$ cat src/rtl/range_pkg.sv
// Shared encodings for the range classifier / level generator pair.
// Setpoints sit at the centre of each class band: Q, 4Q and 7Q with Q = 2^(N-3).
package range_pkg;

    typedef enum logic [1:0] {
        CLASS_LOW     = 2'b00,
        CLASS_MID     = 2'b01,
        CLASS_HIGH    = 2'b10,
        CLASS_ILLEGAL = 2'b11
    } cls_e;

    typedef enum logic {
        HOLD = 1'b0,
        RAMP = 1'b1
    } state_e;

    function automatic int unsigned setpoint(input int unsigned n, input cls_e c);
        int unsigned q;
        q = 32'd1 << (n - 3);
        case (c)
            CLASS_LOW:  return q;
            CLASS_HIGH: return 7 * q;
            default:    return 4 * q;
        endcase
    endfunction

endpackage

$ cat src/rtl/range_classifier.sv
// Maps the two level MSBs onto the class encoding: bottom quarter, middle half, top quarter.
module range_classifier
    import range_pkg::*;
(
    input  logic [1:0] msb_i,
    output logic [1:0] class_o
);

    always_comb begin
        class_o = CLASS_MID;
        case (msb_i)
            2'b00:   class_o = CLASS_LOW;
            2'b11:   class_o = CLASS_HIGH;
            default: class_o = CLASS_MID;
        endcase
    end

endmodule

$ cat src/rtl/range_level_generator.sv
// Slews an N-bit level one LSB every STEP_DIV cycles towards the setpoint of the
// requested class, then holds it; requests are only taken while holding.
module range_level_generator
    import range_pkg::*;
#(
    parameter int N        = 7,
    parameter int STEP_DIV = 4
) (
    input  logic         clk_i,
    input  logic         rst_n_i,
    input  logic [1:0]   req_class_i,
    input  logic         req_valid_i,
    output logic         req_ready_o,
    output logic [N-1:0] level_o,
    output logic [1:0]   level_class_o,
    output logic         settled_o,
    output logic         req_err_o
);

    localparam int            PW     = (STEP_DIV > 1) ? $clog2(STEP_DIV) : 1;
    localparam logic [PW-1:0] PSC_TC = PW'(STEP_DIV - 1);

    if (N < 3) begin : g_bad_n
        $error("range_level_generator: N must be >= 3");
    end
    if (STEP_DIV < 1) begin : g_bad_div
        $error("range_level_generator: STEP_DIV must be >= 1");
    end

    state_e        state_q;
    cls_e          act_q;
    logic          dir_up_q;
    logic [N-1:0]  level_q;
    logic [PW-1:0] psc_q;
    logic          err_q;

    logic [N-1:0]  sp_req;
    logic [N-1:0]  sp_act;
    logic [N-1:0]  level_d;

    assign sp_req  = N'(setpoint(N, cls_e'(req_class_i)));
    assign sp_act  = N'(setpoint(N, act_q));
    // Setpoints are interior, so the stepped value can never wrap.
    assign level_d = dir_up_q ? level_q + 1'b1 : level_q - 1'b1;

    always_ff @(posedge clk_i or negedge rst_n_i) begin
        if (!rst_n_i) begin
            state_q  <= HOLD;
            act_q    <= CLASS_MID;
            dir_up_q <= 1'b1;
            level_q  <= N'(setpoint(N, CLASS_MID));
            psc_q    <= '0;
            err_q    <= 1'b0;
        end else begin
            err_q <= 1'b0;
            case (state_q)
                HOLD: begin
                    if (req_valid_i) begin
                        if (req_class_i == CLASS_ILLEGAL) begin
                            err_q <= 1'b1;
                        end else begin
                            act_q <= cls_e'(req_class_i);
                            psc_q <= '0;
                            if (level_q != sp_req) begin
                                state_q  <= RAMP;
                                dir_up_q <= (level_q < sp_req);
                            end
                        end
                    end
                end
                RAMP: begin
                    if (psc_q == PSC_TC) begin
                        psc_q   <= '0;
                        level_q <= level_d;
                        if (level_d == sp_act) state_q <= HOLD;
                    end else begin
                        psc_q <= psc_q + 1'b1;
                    end
                end
                default: state_q <= HOLD;
            endcase
        end
    end

    range_classifier u_cls (
        .msb_i   (level_q[N-1:N-2]),
        .class_o (level_class_o)
    );

    assign level_o     = level_q;
    assign req_ready_o = (state_q == HOLD);
    assign settled_o   = (state_q == HOLD);
    assign req_err_o   = err_q;

endmodule

$ cat config.mk
export PLATFORM = asap7
export DESIGN_NAME = range_level_generator
export DESIGN_NICKNAME = d
export VERILOG_FILES = /design/src/rtl/range_pkg.sv /design/src/rtl/range_classifier.sv /design/src/rtl/range_level_generator.sv
export SDC_FILE = /design/constraint.sdc
export NUM_CORES = 1
export LEC_CHECK = 0
export BUFFER_PORTS_ARGS = -buffer_cell BUFx2_ASAP7_75t_R
export CORE_ASPECT_RATIO = 0.5
export CORE_MARGIN = 1.2
export CORE_UTILIZATION = 35
export CORNER = BC
export DETAILED_ROUTE_END_ITERATION = 6
export PLACE_DENSITY = 0.58
export SLEW_MARGIN = 20
export SYNTH_ARGS = -nofsm -noshare
export SYNTH_HDL_FRONTEND = slang
export SYNTH_HIERARCHICAL = 1
export SYNTH_MINIMUM_KEEP_SIZE = 0
export SYNTH_SLANG_ARGS = --single-unit
$ cat constraint.sdc
# times in ps, capacitances in fF
create_clock -name clk_i -period 210 [get_ports clk_i]
set_input_delay 10.5 -clock clk_i [delete_from_list [all_inputs] [get_ports clk_i]]
set_output_delay 10.5 -clock clk_i [all_outputs]
set_load 1 [all_outputs]
### Word level (Yosys, flattened, before mapping)

Cells that the tools add are included.

| storage, ports and cells | value |
|---|---|
| register bits after elaboration | 14 |
| input port bits | 5 |

| operators by class | value |
|---|---|
| reductions and logical operators | 7 |
| eq/ne operators | 9 |
| $add $sub $neg | 3 |
| mux-type cells | 17 |
| $lt $le $gt $ge | 1 |
| bitwise logic cells | 2 |

Operators by type and width:

| kind | count |
|---|---|
| 7-bit one-hot mux with 2 select lines | 2 |
| 2-bit equality test, second input constant | 5 |
| 1-bit 2-to-1 mux | 8 |
| 2-bit one-hot mux with 2 select lines | 2 |
| 7-bit by 1-bit adder with 7-bit output, second input constant | 1 |
| 7-bit equality test | 1 |
| 7-bit less-than comparator | 1 |
| 7-bit 2-to-1 mux | 1 |
| 7-bit inequality test | 1 |
| 7-bit by 1-bit subtractor with 7-bit output, second input constant | 1 |
| 2-bit logical NOT | 3 |
| 2-bit 2-to-1 mux | 3 |
| 2-bit inequality test, second input constant | 2 |
| 2-bit AND reduction | 2 |
| 4-bit AND reduction | 1 |
| 3-bit AND reduction | 1 |
| 2-bit by 1-bit adder with 2-bit output, second input constant | 1 |
| 1-bit NOT | 2 |
| 1-bit one-hot mux with 2 select lines | 1 |

### Depth between registers and ports, before layout

Gate-level depths: netlist of the first run.

| depth | value |
|---|---|
| word-level depth | 7 |
| gate-level depth with buffers | 9 |
| depth with buffers taken out | 8 |

### Hierarchy

The synthesis of the first run kept the hierarchy.

By module, submodules not included:

| module | instances | area each (µm²) | cells each |
|---|---|---|---|
| range_level_generator | 1 | 14.799 | 105 |
| range_classifier | 1 | 0.262 | 2 |

### Least setup slack after synthesis of the first run

OpenSTA, ideal clock, no wires.

| timing path | value |
|---|---|
| path kind | register to register |
| start | register dir_up_q |
| end | register state_q |
| slack | 16.0 ps |
| library setup time | 6.6 ps |
| stages on the path, launching flop included | 10 |
| arrival | 187.4 ps |
| clock period less this slack | 194.0 ps |
| cells stage by stage | DFFASRHQNx1 -> BUFx6f -> INVx1 -> FAx1 -> INVx1 -> AND4x2 -> OR2x2 -> XNOR2x1 -> AND4x1 -> OAI21x1 |

| between the ends | value |
|---|---|
| cells in the longest elaborated chain, start to end | 5 |

Ends and longest elaborated chain:

| what | line | RTL |
|---|---|---|
| start: declaration | range_level_generator.sv:32 | `logic dir_up_q;` |
| start signal: assignment | range_level_generator.sv:66 | `dir_up_q <= (level_q < sp_req);` |
| 7-bit 2-to-1 mux | range_level_generator.sv:44 | `assign level_d = dir_up_q ? level_q + 1'b1 : level_q - 1'b1;` |
| 7-bit equality test | range_level_generator.sv:75 | `if (level_d == sp_act) state_q <= HOLD;` |
| 1-bit 2-to-1 mux | range_level_generator.sv:75 |  |
| 1-bit 2-to-1 mux | range_level_generator.sv:72 | `if (psc_q == PSC_TC) begin` |
| 1-bit one-hot mux with 2 select lines | range_level_generator.sv:56 | `case (state_q)` |
| end signal: assignment | range_level_generator.sv:65 | `state_q <= RAMP;` |
| end signal: assignment | range_level_generator.sv:75 |  |
| end signal: assignment | range_level_generator.sv:80 | `default: state_q <= HOLD;` |
| end: declaration | range_level_generator.sv:30 | `state_e state_q;` |

Every way passes these cells.
A chain may end at the register's enable or synchronous reset.

### Worst setup path in the final report of the first run

Ends and elaborated chain as after synthesis.

==> results of run 1 <==
-- synthesized netlist by cell type (2+ instances only) --
library cell,instances
AO21x1_ASAP7_75t_R,7
AND3x1_ASAP7_75t_R,2
NAND2x1_ASAP7_75t_R,6
BUFx2_ASAP7_75t_R,3
BUFx6f_ASAP7_75t_R,3
DFFASRHQNx1_ASAP7_75t_R,14
AND4x2_ASAP7_75t_R,2
AO221x1_ASAP7_75t_R,2
NOR2x1_ASAP7_75t_R,7
OAI21x1_ASAP7_75t_R,4
OA21x2_ASAP7_75t_R,4
XNOR2x1_ASAP7_75t_R,3
BUFx3_ASAP7_75t_R,2
INVx1_ASAP7_75t_R,13
AND2x2_ASAP7_75t_R,9
XNOR2x2_ASAP7_75t_R,10
-- path summary, 6_finish.rpt --
path | to | cells past startpoint
worst max-delay path | state_q | 8
worst min-delay path | act_q[0] | 2
worst max register to register | state_q | 8
worst min register to register | state_q | 1
max in group asynchronous | act_q[0] | 3
min in group asynchronous | level_o[3] | 3
-- state kept, by name, summed over array words and instances (netlist names) --
signal and flops:
act_q 2, dir_up_q 1, level_o 7, psc_q 2
req_err_o 1, state_q 1
-- power groups by stage --
stage | clock (mW) | sequential (mW) | combinational [mW]
2_1_floorplan | 0 | 0.0724 | 0.00618
3_3_place_gp | 0 | 0.0724 | 0.00944
3_5_place_dp | 0 | 0.0724 | 0.00952
4_1_cts | 0.0759 | 0.0701 | 0.0107
5_1_grt | 0.0792 | 0.0701 | 0.0114
6_report | 0.0745 | 0.0702 | 0.0107
-- layout make-up --
class | instances | share of cell area
clock buffers | 4 | 0.0219
inverters | 14 | 0.0349
multi-input cells | 70 | 0.460
flip-flops and latches | 14 | 0.296
well taps | 32 | 0.0520
tie cells | 14 | 0.0341
repair buffers | 24 | 0.102
-- critical path: cells and delay by family (launching register included) --
kind / cells / cell delay, ps
flip-flops: 1 / 45
buffers and inverters: 2 / 23
AO/OA/AOI/OAI: 2 / 22
XOR/XNOR: 1 / 18
adder cells (fa/ha/maj): 1 / 21
AND/OR/NAND/NOR: 2 / 43
-- layer usage --
layer / vias to the layer above / global-route usage
M7: - / 0
M4: 13 / 0.0164
M3: 38 / 0.0672
M1: 387 / -
M6: 0 / 0
M2: 547 / 0.0965
M5: 0 / 0.0130
-- logic make-up (layout without fill, tap and decap cells) --
kind of cell	Yosys count	after routing	synth area share
AOI/OAI and AO/OA	22	22	0.167
xor gates and xnor gates	14	14	0.153
adders and majority gates	1	1	0.0136
buffers and inverters	22	42	0.0968
DFF	14	14	0.352
other	1	14	0.00290
and+or+nand+nor	33	33	0.214
-- repair_timing --
action                    4_1_cts  5_1_grt
gates resized for setup         0        0
hold buffers                    3        0
hold endpoints to repair       16        0
-- stage by stage --
step / util / hold slack (ps) / worst slack [ps] / cells
after detailed placement: 0.435 / 16.3 / 28.2 / 165
after floorplan: - / -15.3 / 16.0 / 120
after global placement: 0.435 / 16.0 / 29.3 / 165
final: 0.450 / 1.45 / 26.8 / 172
after CTS: 0.450 / 0.770 / 26.8 / 172
after global routing: 0.450 / 0.425 / 19.6 / 172
==> impl_summary.txt, run 1 <==
----------------------------------------------------
[Power]
  Internal ... ~110 uW
  Leakage power ... ~11 nW
  Clk network pwr share ... 0.480
  Sequential cell fraction of total power ... 0.452
  Share of total power in combinational logic ... 0.069
  Pwr/cell area ... ~8700 mW/mm2
  Worst-case vdd ir drop ... between 2 and 2.5 mV
  Net switching share of the total power ... 0.267
  Final Power ... 155 uW
  Switch Pwr ... roughly 41 uW

[Logic synthesis]
  Largest cells by area after synthesis ... DFFASRHQNx1_ASAP7_75t_R 35%, XNOR2x2_ASAP7_75t_R 11%, AND2x2_ASAP7_75t_R 5.2%, AO21x1_ASAP7_75t_R 4.1%, NOR2x1_ASAP7_75t_R 4.1%
  Synth unique cells ... 32
  Mean Syn Cell Area ... approximately 0.14 um2
  Share of the synthesized area in the top cell type ... 0.352
  Share of synthesized flip-flops with an asynchronous set or reset ... 1.00
  Synth warn ... 33
  Most instantiated flip-flop cell in the synthesis netlist ... DFFASRHQNx1_ASAP7_75t_R
  Largest area contributor in the synthesized netlist ... DFFASRHQNx1_ASAP7_75t_R
  Post-Syn Area ... around 15 um2
  FF+latch count, synth ... 14
  Cells after Synth ... approximately 110
  Seq/Total Area, Yosys ... 0.352

[Die]
  Site Rows ... 16
  Effective utilization at floorplan ... 0.378
  Vert. Die Dim ... 7.04 um
  X dimension of the die ... roughly 12 um
  Total die area ... ~80 um2
  Top-level port count ... 17
  Area of the core ... between 30 and 40 um2

[GRT]
  Largest net degree at the start of global routing ... 15
  Via count of the first global-routing pass ... approximately 890
  First-pass GRT wire length ... a little over 400 um
  Residual overflow from global routing ... 0
  Global routing usage summed across all routing layers ... 0.0394

[Critical path]
  Data arrival time at the worst-slack endpoint ... 204 ps
  Worst Path Required ... about 230 ps
  Max incr delay on CP ... roughly 45 ps
  Biggest fanout along the worst timing path ... 3
  Most frequent cell on the critical path ... INVx1_ASAP7_75t_R
  Startpoint of the lowest-slack register-to-register path ... dir_up_q
  Critical path's slowest cell ... DFFASRHQNx1_ASAP7_75t_R
  Category of the most critical setup path ... flop to flop
  Setup slack of the most critical reg-to-reg path ... between 20 and 30 ps
  Endpoint type of the worst setup path ... flop
  Critical path launch point type ... flop
  Critical path origin ... dir_up_q
  Cells traversed along the worst timing path ... INVx1 > FAx1 > INVx1 > AND4x2 > AOI22x1 > XNOR2x1 > AND4x1 > OAI21x1

[Routing]
  Vias per Instance ... between 5 and 6
  Detailed-route wire length ... between 200 and 300 um
  Post-route M2 wirelength ... ~110 um
  Residual DRC ... 0
  Remaining number of nets flagged by the antenna check after routing ... 0
  M4 Routed Length ... 18 um
  Top layer reached by signal wires ... M5
  Detailed-route via count ... around 990
  First-iteration detailed-routing DRC count ... 20
  Post-DR wirelength/cell ... between 1 and 1.5 um
  Number of detailed-route iterations in the first pass ... 2
  M3 routed wirelength ... around 110 um

[Clock network]
  TritonCTS clock tree ... done
  Clock tree root driver cell ... BUFx2_ASAP7_75t_R
  Maximum root-to-sink buffer count ... 2
  Number of setup buffers added after CTS ... 0
  Clock Sink Count ... 14
  H-tree level count ... 1
  Number of buffers created by CTS ... 3
  Later-pin clock latency in the skew report ... 32 ps
  Clock-pin slew of the registers on the worst-case setup and hold paths ... 20 ps

[Cells and area]
  Most frequent cells in the layout ... 22 x BUFx2_ASAP7_75t_R, 14 x DFFASRHQNx1_ASAP7_75t_R, 14 x TIEHIx1_ASAP7_75t_R
  Multi-input gate area ... approximately 8.3 um2
  Proportion of layout cells with a drive suffix above 1 ... 0.436
  Sequential cell area ... 5.31 um2
  Leading cell type in the layout, fill and taps excluded ... BUFx2_ASAP7_75t_R
  Number of antenna diodes ... 0
  Fill cells ... between 200 and 250
  Area grow syn2layout ... 19.2%
  Final standard cell area without fillers ... roughly 18 um2
  Final-stage net count ... about 150

[Placed design]
  Number of port buffers ... 16
  Placement-stage cell area ... 17.3 um2
  Final estimated routing congestion in global placement ... about 0.53
  DP HPWL ... just over 200 um

[Run]
  Reported max-cap violation count ... 0

[Timing]
  Final hold vios ... 0
  Slew of the pin with the lowest slew margin ... 61.1 ps
  Worst Clk Skew ... between 2 and 2.5 ps
  Final worst path period need ... about 180 ps
  Max-slew headroom ... 0.809
  Final Slew Violations ... 0
  Peak Freq ... ~5.5 GHz
  Period utilisation layout ... 0.872
  RSZ-0062 raised after global routing ... no
  Total negative setup slack ... 0 ps
  Endpoints failing setup ... 0

[Hold path]
  Kind of path behind the tightest hold check ... input pin to flop
  Start point of the worst min-delay path ... req_class_i[0]

[Outcome]
  Status ... complete, no violations

----------------------------------------------------
No activity file was read; power rests on OpenSTA's default activity.
==> inputs of run 2 (changes only) <==
--- a/config.mk
+++ b/config.mk
@@ -6,12 +6,14 @@
 export NUM_CORES = 1
 export LEC_CHECK = 0
 export BUFFER_PORTS_ARGS = -buffer_cell BUFx2_ASAP7_75t_R
+export CELL_PAD_IN_SITES_DETAIL_PLACEMENT = 1
+export CELL_PAD_IN_SITES_GLOBAL_PLACEMENT = 1
 export CORE_ASPECT_RATIO = 0.5
 export CORE_MARGIN = 1.2
 export CORE_UTILIZATION = 35
 export CORNER = BC
 export DETAILED_ROUTE_END_ITERATION = 6
-export PLACE_DENSITY = 0.58
+export PLACE_DENSITY = 0.68
 export SLEW_MARGIN = 20
 export SYNTH_ARGS = -nofsm -noshare
 export SYNTH_HDL_FRONTEND = slang
==> impl_summary.txt, run 2 (same netlist as run 1, synthesis figures left out) <==
----------------------------------------------------
[Routing]
  Post-route M2 wirelength ... 128 um (+13%)
  Vias per Instance ... 5.71 (-0.25%)
  Number of detailed-route iterations in the first pass ... 3 (+1)
  M3 routed wirelength ... 126 um (+14%)
  Post-DR wirelength/cell ... 1.61 um (+10%)
  First-iteration detailed-routing DRC count ... 20 (unchanged)
  Remaining number of nets flagged by the antenna check after routing ... 0 (unchanged)
  M4 Routed Length ... 19 um (+5.6%)
  Detailed-route via count ... 994 (+0.91%)
  Detailed-route wire length ... 280 um (+12%)
  Residual DRC ... 0 (unchanged)

[Die]
  Site Rows ... 16 (unchanged)
  Effective utilization at floorplan ... 0.378 (unchanged)
  Area of the core ... 39.9 um2 (unchanged)
  X dimension of the die ... 11.7 um (unchanged)
  Vert. Die Dim ... 7.04 um (unchanged)
  Top-level port count ... 17 (unchanged)
  Total die area ... 82.2 um2 (unchanged)

[Cells and area]
  Number of flip-flops in the largest register ... 7 (unchanged)
  Final standard cell area without fillers ... 18.1 um2 (+0.81%)
  Number of antenna diodes ... 0 (unchanged)
  Most frequent cells in the layout ... 24 x BUFx2_ASAP7_75t_R, 14 x DFFASRHQNx1_ASAP7_75t_R, 14 x TIEHIx1_ASAP7_75t_R
  Final-stage net count ... 149 (+1.4%)
  Proportion of layout cells with a drive suffix above 1 ... 0.444 (+0.00795)
  Area grow syn2layout ... 20.1%
  Leading cell type in the layout, fill and taps excluded ... BUFx2_ASAP7_75t_R

[Placed design]
  DP HPWL ... 223 um (+10%)
  Placement-stage cell area ... 17.3 um2 (unchanged)
  Final estimated routing congestion in global placement ... 0.521 (-1.4%)
  Number of port buffers ... 16 (unchanged)

[Timing]
  Peak Freq ... 5.40 GHz (-1.0%)
  Final hold vios ... 0 (unchanged)
  Final worst path period need ... 185 ps (+1.91 ps)
  Max-slew headroom ... 0.807 (-0.00169)
  Total negative setup slack ... 0 ps (unchanged)
  Endpoints failing setup ... 0 (unchanged)
  Worst Clk Skew ... 3.02 ps (+0.582 ps)
  RSZ-0062 raised after global routing ... no
  Final Slew Violations ... 0 (unchanged)
  Slew of the pin with the lowest slew margin ... 61.6 ps (+0.541 ps)
  Period utilisation layout ... 0.882 (+0.00911)

[Critical path]
  Worst Path Required ... 240 ps (+10 ps)
  Critical path launch point type ... flop
  Endpoint type of the worst setup path ... flop
  Data arrival time at the worst-slack endpoint ... 215 ps (+12 ps)
  Category of the most critical setup path ... flop to flop
  Biggest fanout along the worst timing path ... 3 (unchanged)

[GRT]
  Global routing usage summed across all routing layers ... 0.0439 (+0.00457)
  Residual overflow from global routing ... 0 (unchanged)
  First-pass GRT wire length ... 457 um (+11%)
  Via count of the first global-routing pass ... 931 (+5.2%)
  Largest net degree at the start of global routing ... 15 (unchanged)

[Clock network]
  Resize count post-CTS ... 0 (unchanged)
  TritonCTS clock tree ... done
  Hold-fix buffer count after cts ... 3 (unchanged)
  Clock Sink Count ... 14 (unchanged)
  Later-pin clock latency in the skew report ... 32 ps (about the same)
  H-tree level count ... 1 (unchanged)
  Clock tree root driver cell ... BUFx2_ASAP7_75t_R
  Maximum root-to-sink buffer count ... 2 (unchanged)
  Number of buffers created by CTS ... 3 (unchanged)
  Number of setup buffers added after CTS ... 0 (unchanged)
  Clock-pin slew of the registers on the worst-case setup and hold paths ... 21 ps (about the same)

[Hold path]
  Kind of path behind the tightest hold check ... input pin to async pin

[Outcome]
  Status ... complete, no violations

[Run]
  Reported max-cap violation count ... 0 (unchanged)

[Power]
  Leakage power ... 11.1 nW (+0.79%)
  Worst-case vdd ir drop ... 1.99 mV (-16%)
  Pwr/cell area ... 8680 mW/mm2 (+0.25%)

----------------------------------------------------
-- run 2: changes by cell type in the layout (fill, tap and decap cells not counted), sizes merged --
| cell | before | now |
|---|---|---|
| BUF | 28 | 30 |
-- run 2: final timing paths --
| check | cells past startpoint | end | slack [ps] | startpoint |
|---|---|---|---|---|
| worst min-delay path | 3 | level_o[2] | 3 | rst_n_i |
| max in group asynchronous | 3 | act_q[0] | 176 | rst_n_i |
| worst max-delay path | 8 | state_q | 25 | dir_up_q |
| worst min register to register | 1 | state_q | 49 | state_q |
| min in group clk_i | 3 | act_q[1] | 10 | req_class_i[1] |
| worst max register to register | 8 | state_q | 25 | dir_up_q |
-- run 2: through the flow --
stage | util | setup slack [ps] | power (mW) | cells | hold slack (ps)
2_1_floorplan | - | 16.0 | 0.0786 | 120 | -15.3
3_5_place_dp | 0.435 | 25.4 | 0.0819 | 165 | 16.6
4_1_cts | 0.450 | 24.0 | 0.157 | 172 | 0.789
6_report | 0.454 | 24.9 | 0.157 | 174 | 3.30
5_1_grt | 0.454 | 18.0 | 0.163 | 174 | 3.20
3_3_place_gp | 0.435 | 29.2 | 0.0819 | 165 | 15.9
-- run 2: where the power goes --
group	leakage [nW]	switching (mW)	internal (mW)	total, mW
Sequential	1.61	0	0.0702	0.0702
Clock	0.283	0.0347	0.0406	0.0753
Combinational	9.19	0.00777	0.00375	0.0115
-- run 2: area by class of cell --
| cell class | instances | area [um2] |
|---|---|---|
| well taps | 32 | 0.933 |
| multi-input cells | 70 | 8.25 |
| repair buffers | 26 | 1.97 |
| inverters | 14 | 0.627 |
| flip-flops and latches | 14 | 5.31 |
| tie cells | 14 | 0.612 |
| clock buffers | 4 | 0.394 |
| fillers | 277 | 21.8 |
-- run 2: layer usage --
| layer | up-vias | track usage | share of wire |
|---|---|---|---|
| M1 | 392 | - | - |
| M2 | 555 | 0.103 | 0.46 |
| M3 | 35 | 0.0811 | 0.45 |
| M4 | 12 | 0.0188 | 0.068 |
| M5 | 0 | 0.0109 | 0.021 |
| M6 | 0 | 0 | 0 |
| M7 | - | 0 | 0 |
-- run 2: worst max-delay path, stage by stage, from the launching register on --
cell	delay (ps)
DFFASRHQNx1_ASAP7_75t_R	45
INVx1_ASAP7_75t_R	12
FAx1_ASAP7_75t_R	21
INVx1_ASAP7_75t_R	11
AND4x2_ASAP7_75t_R	28
OR2x2_ASAP7_75t_R	18
XNOR2x1_ASAP7_75t_R	16
AND4x1_ASAP7_75t_R	23
OAI21x1_ASAP7_75t_R	8
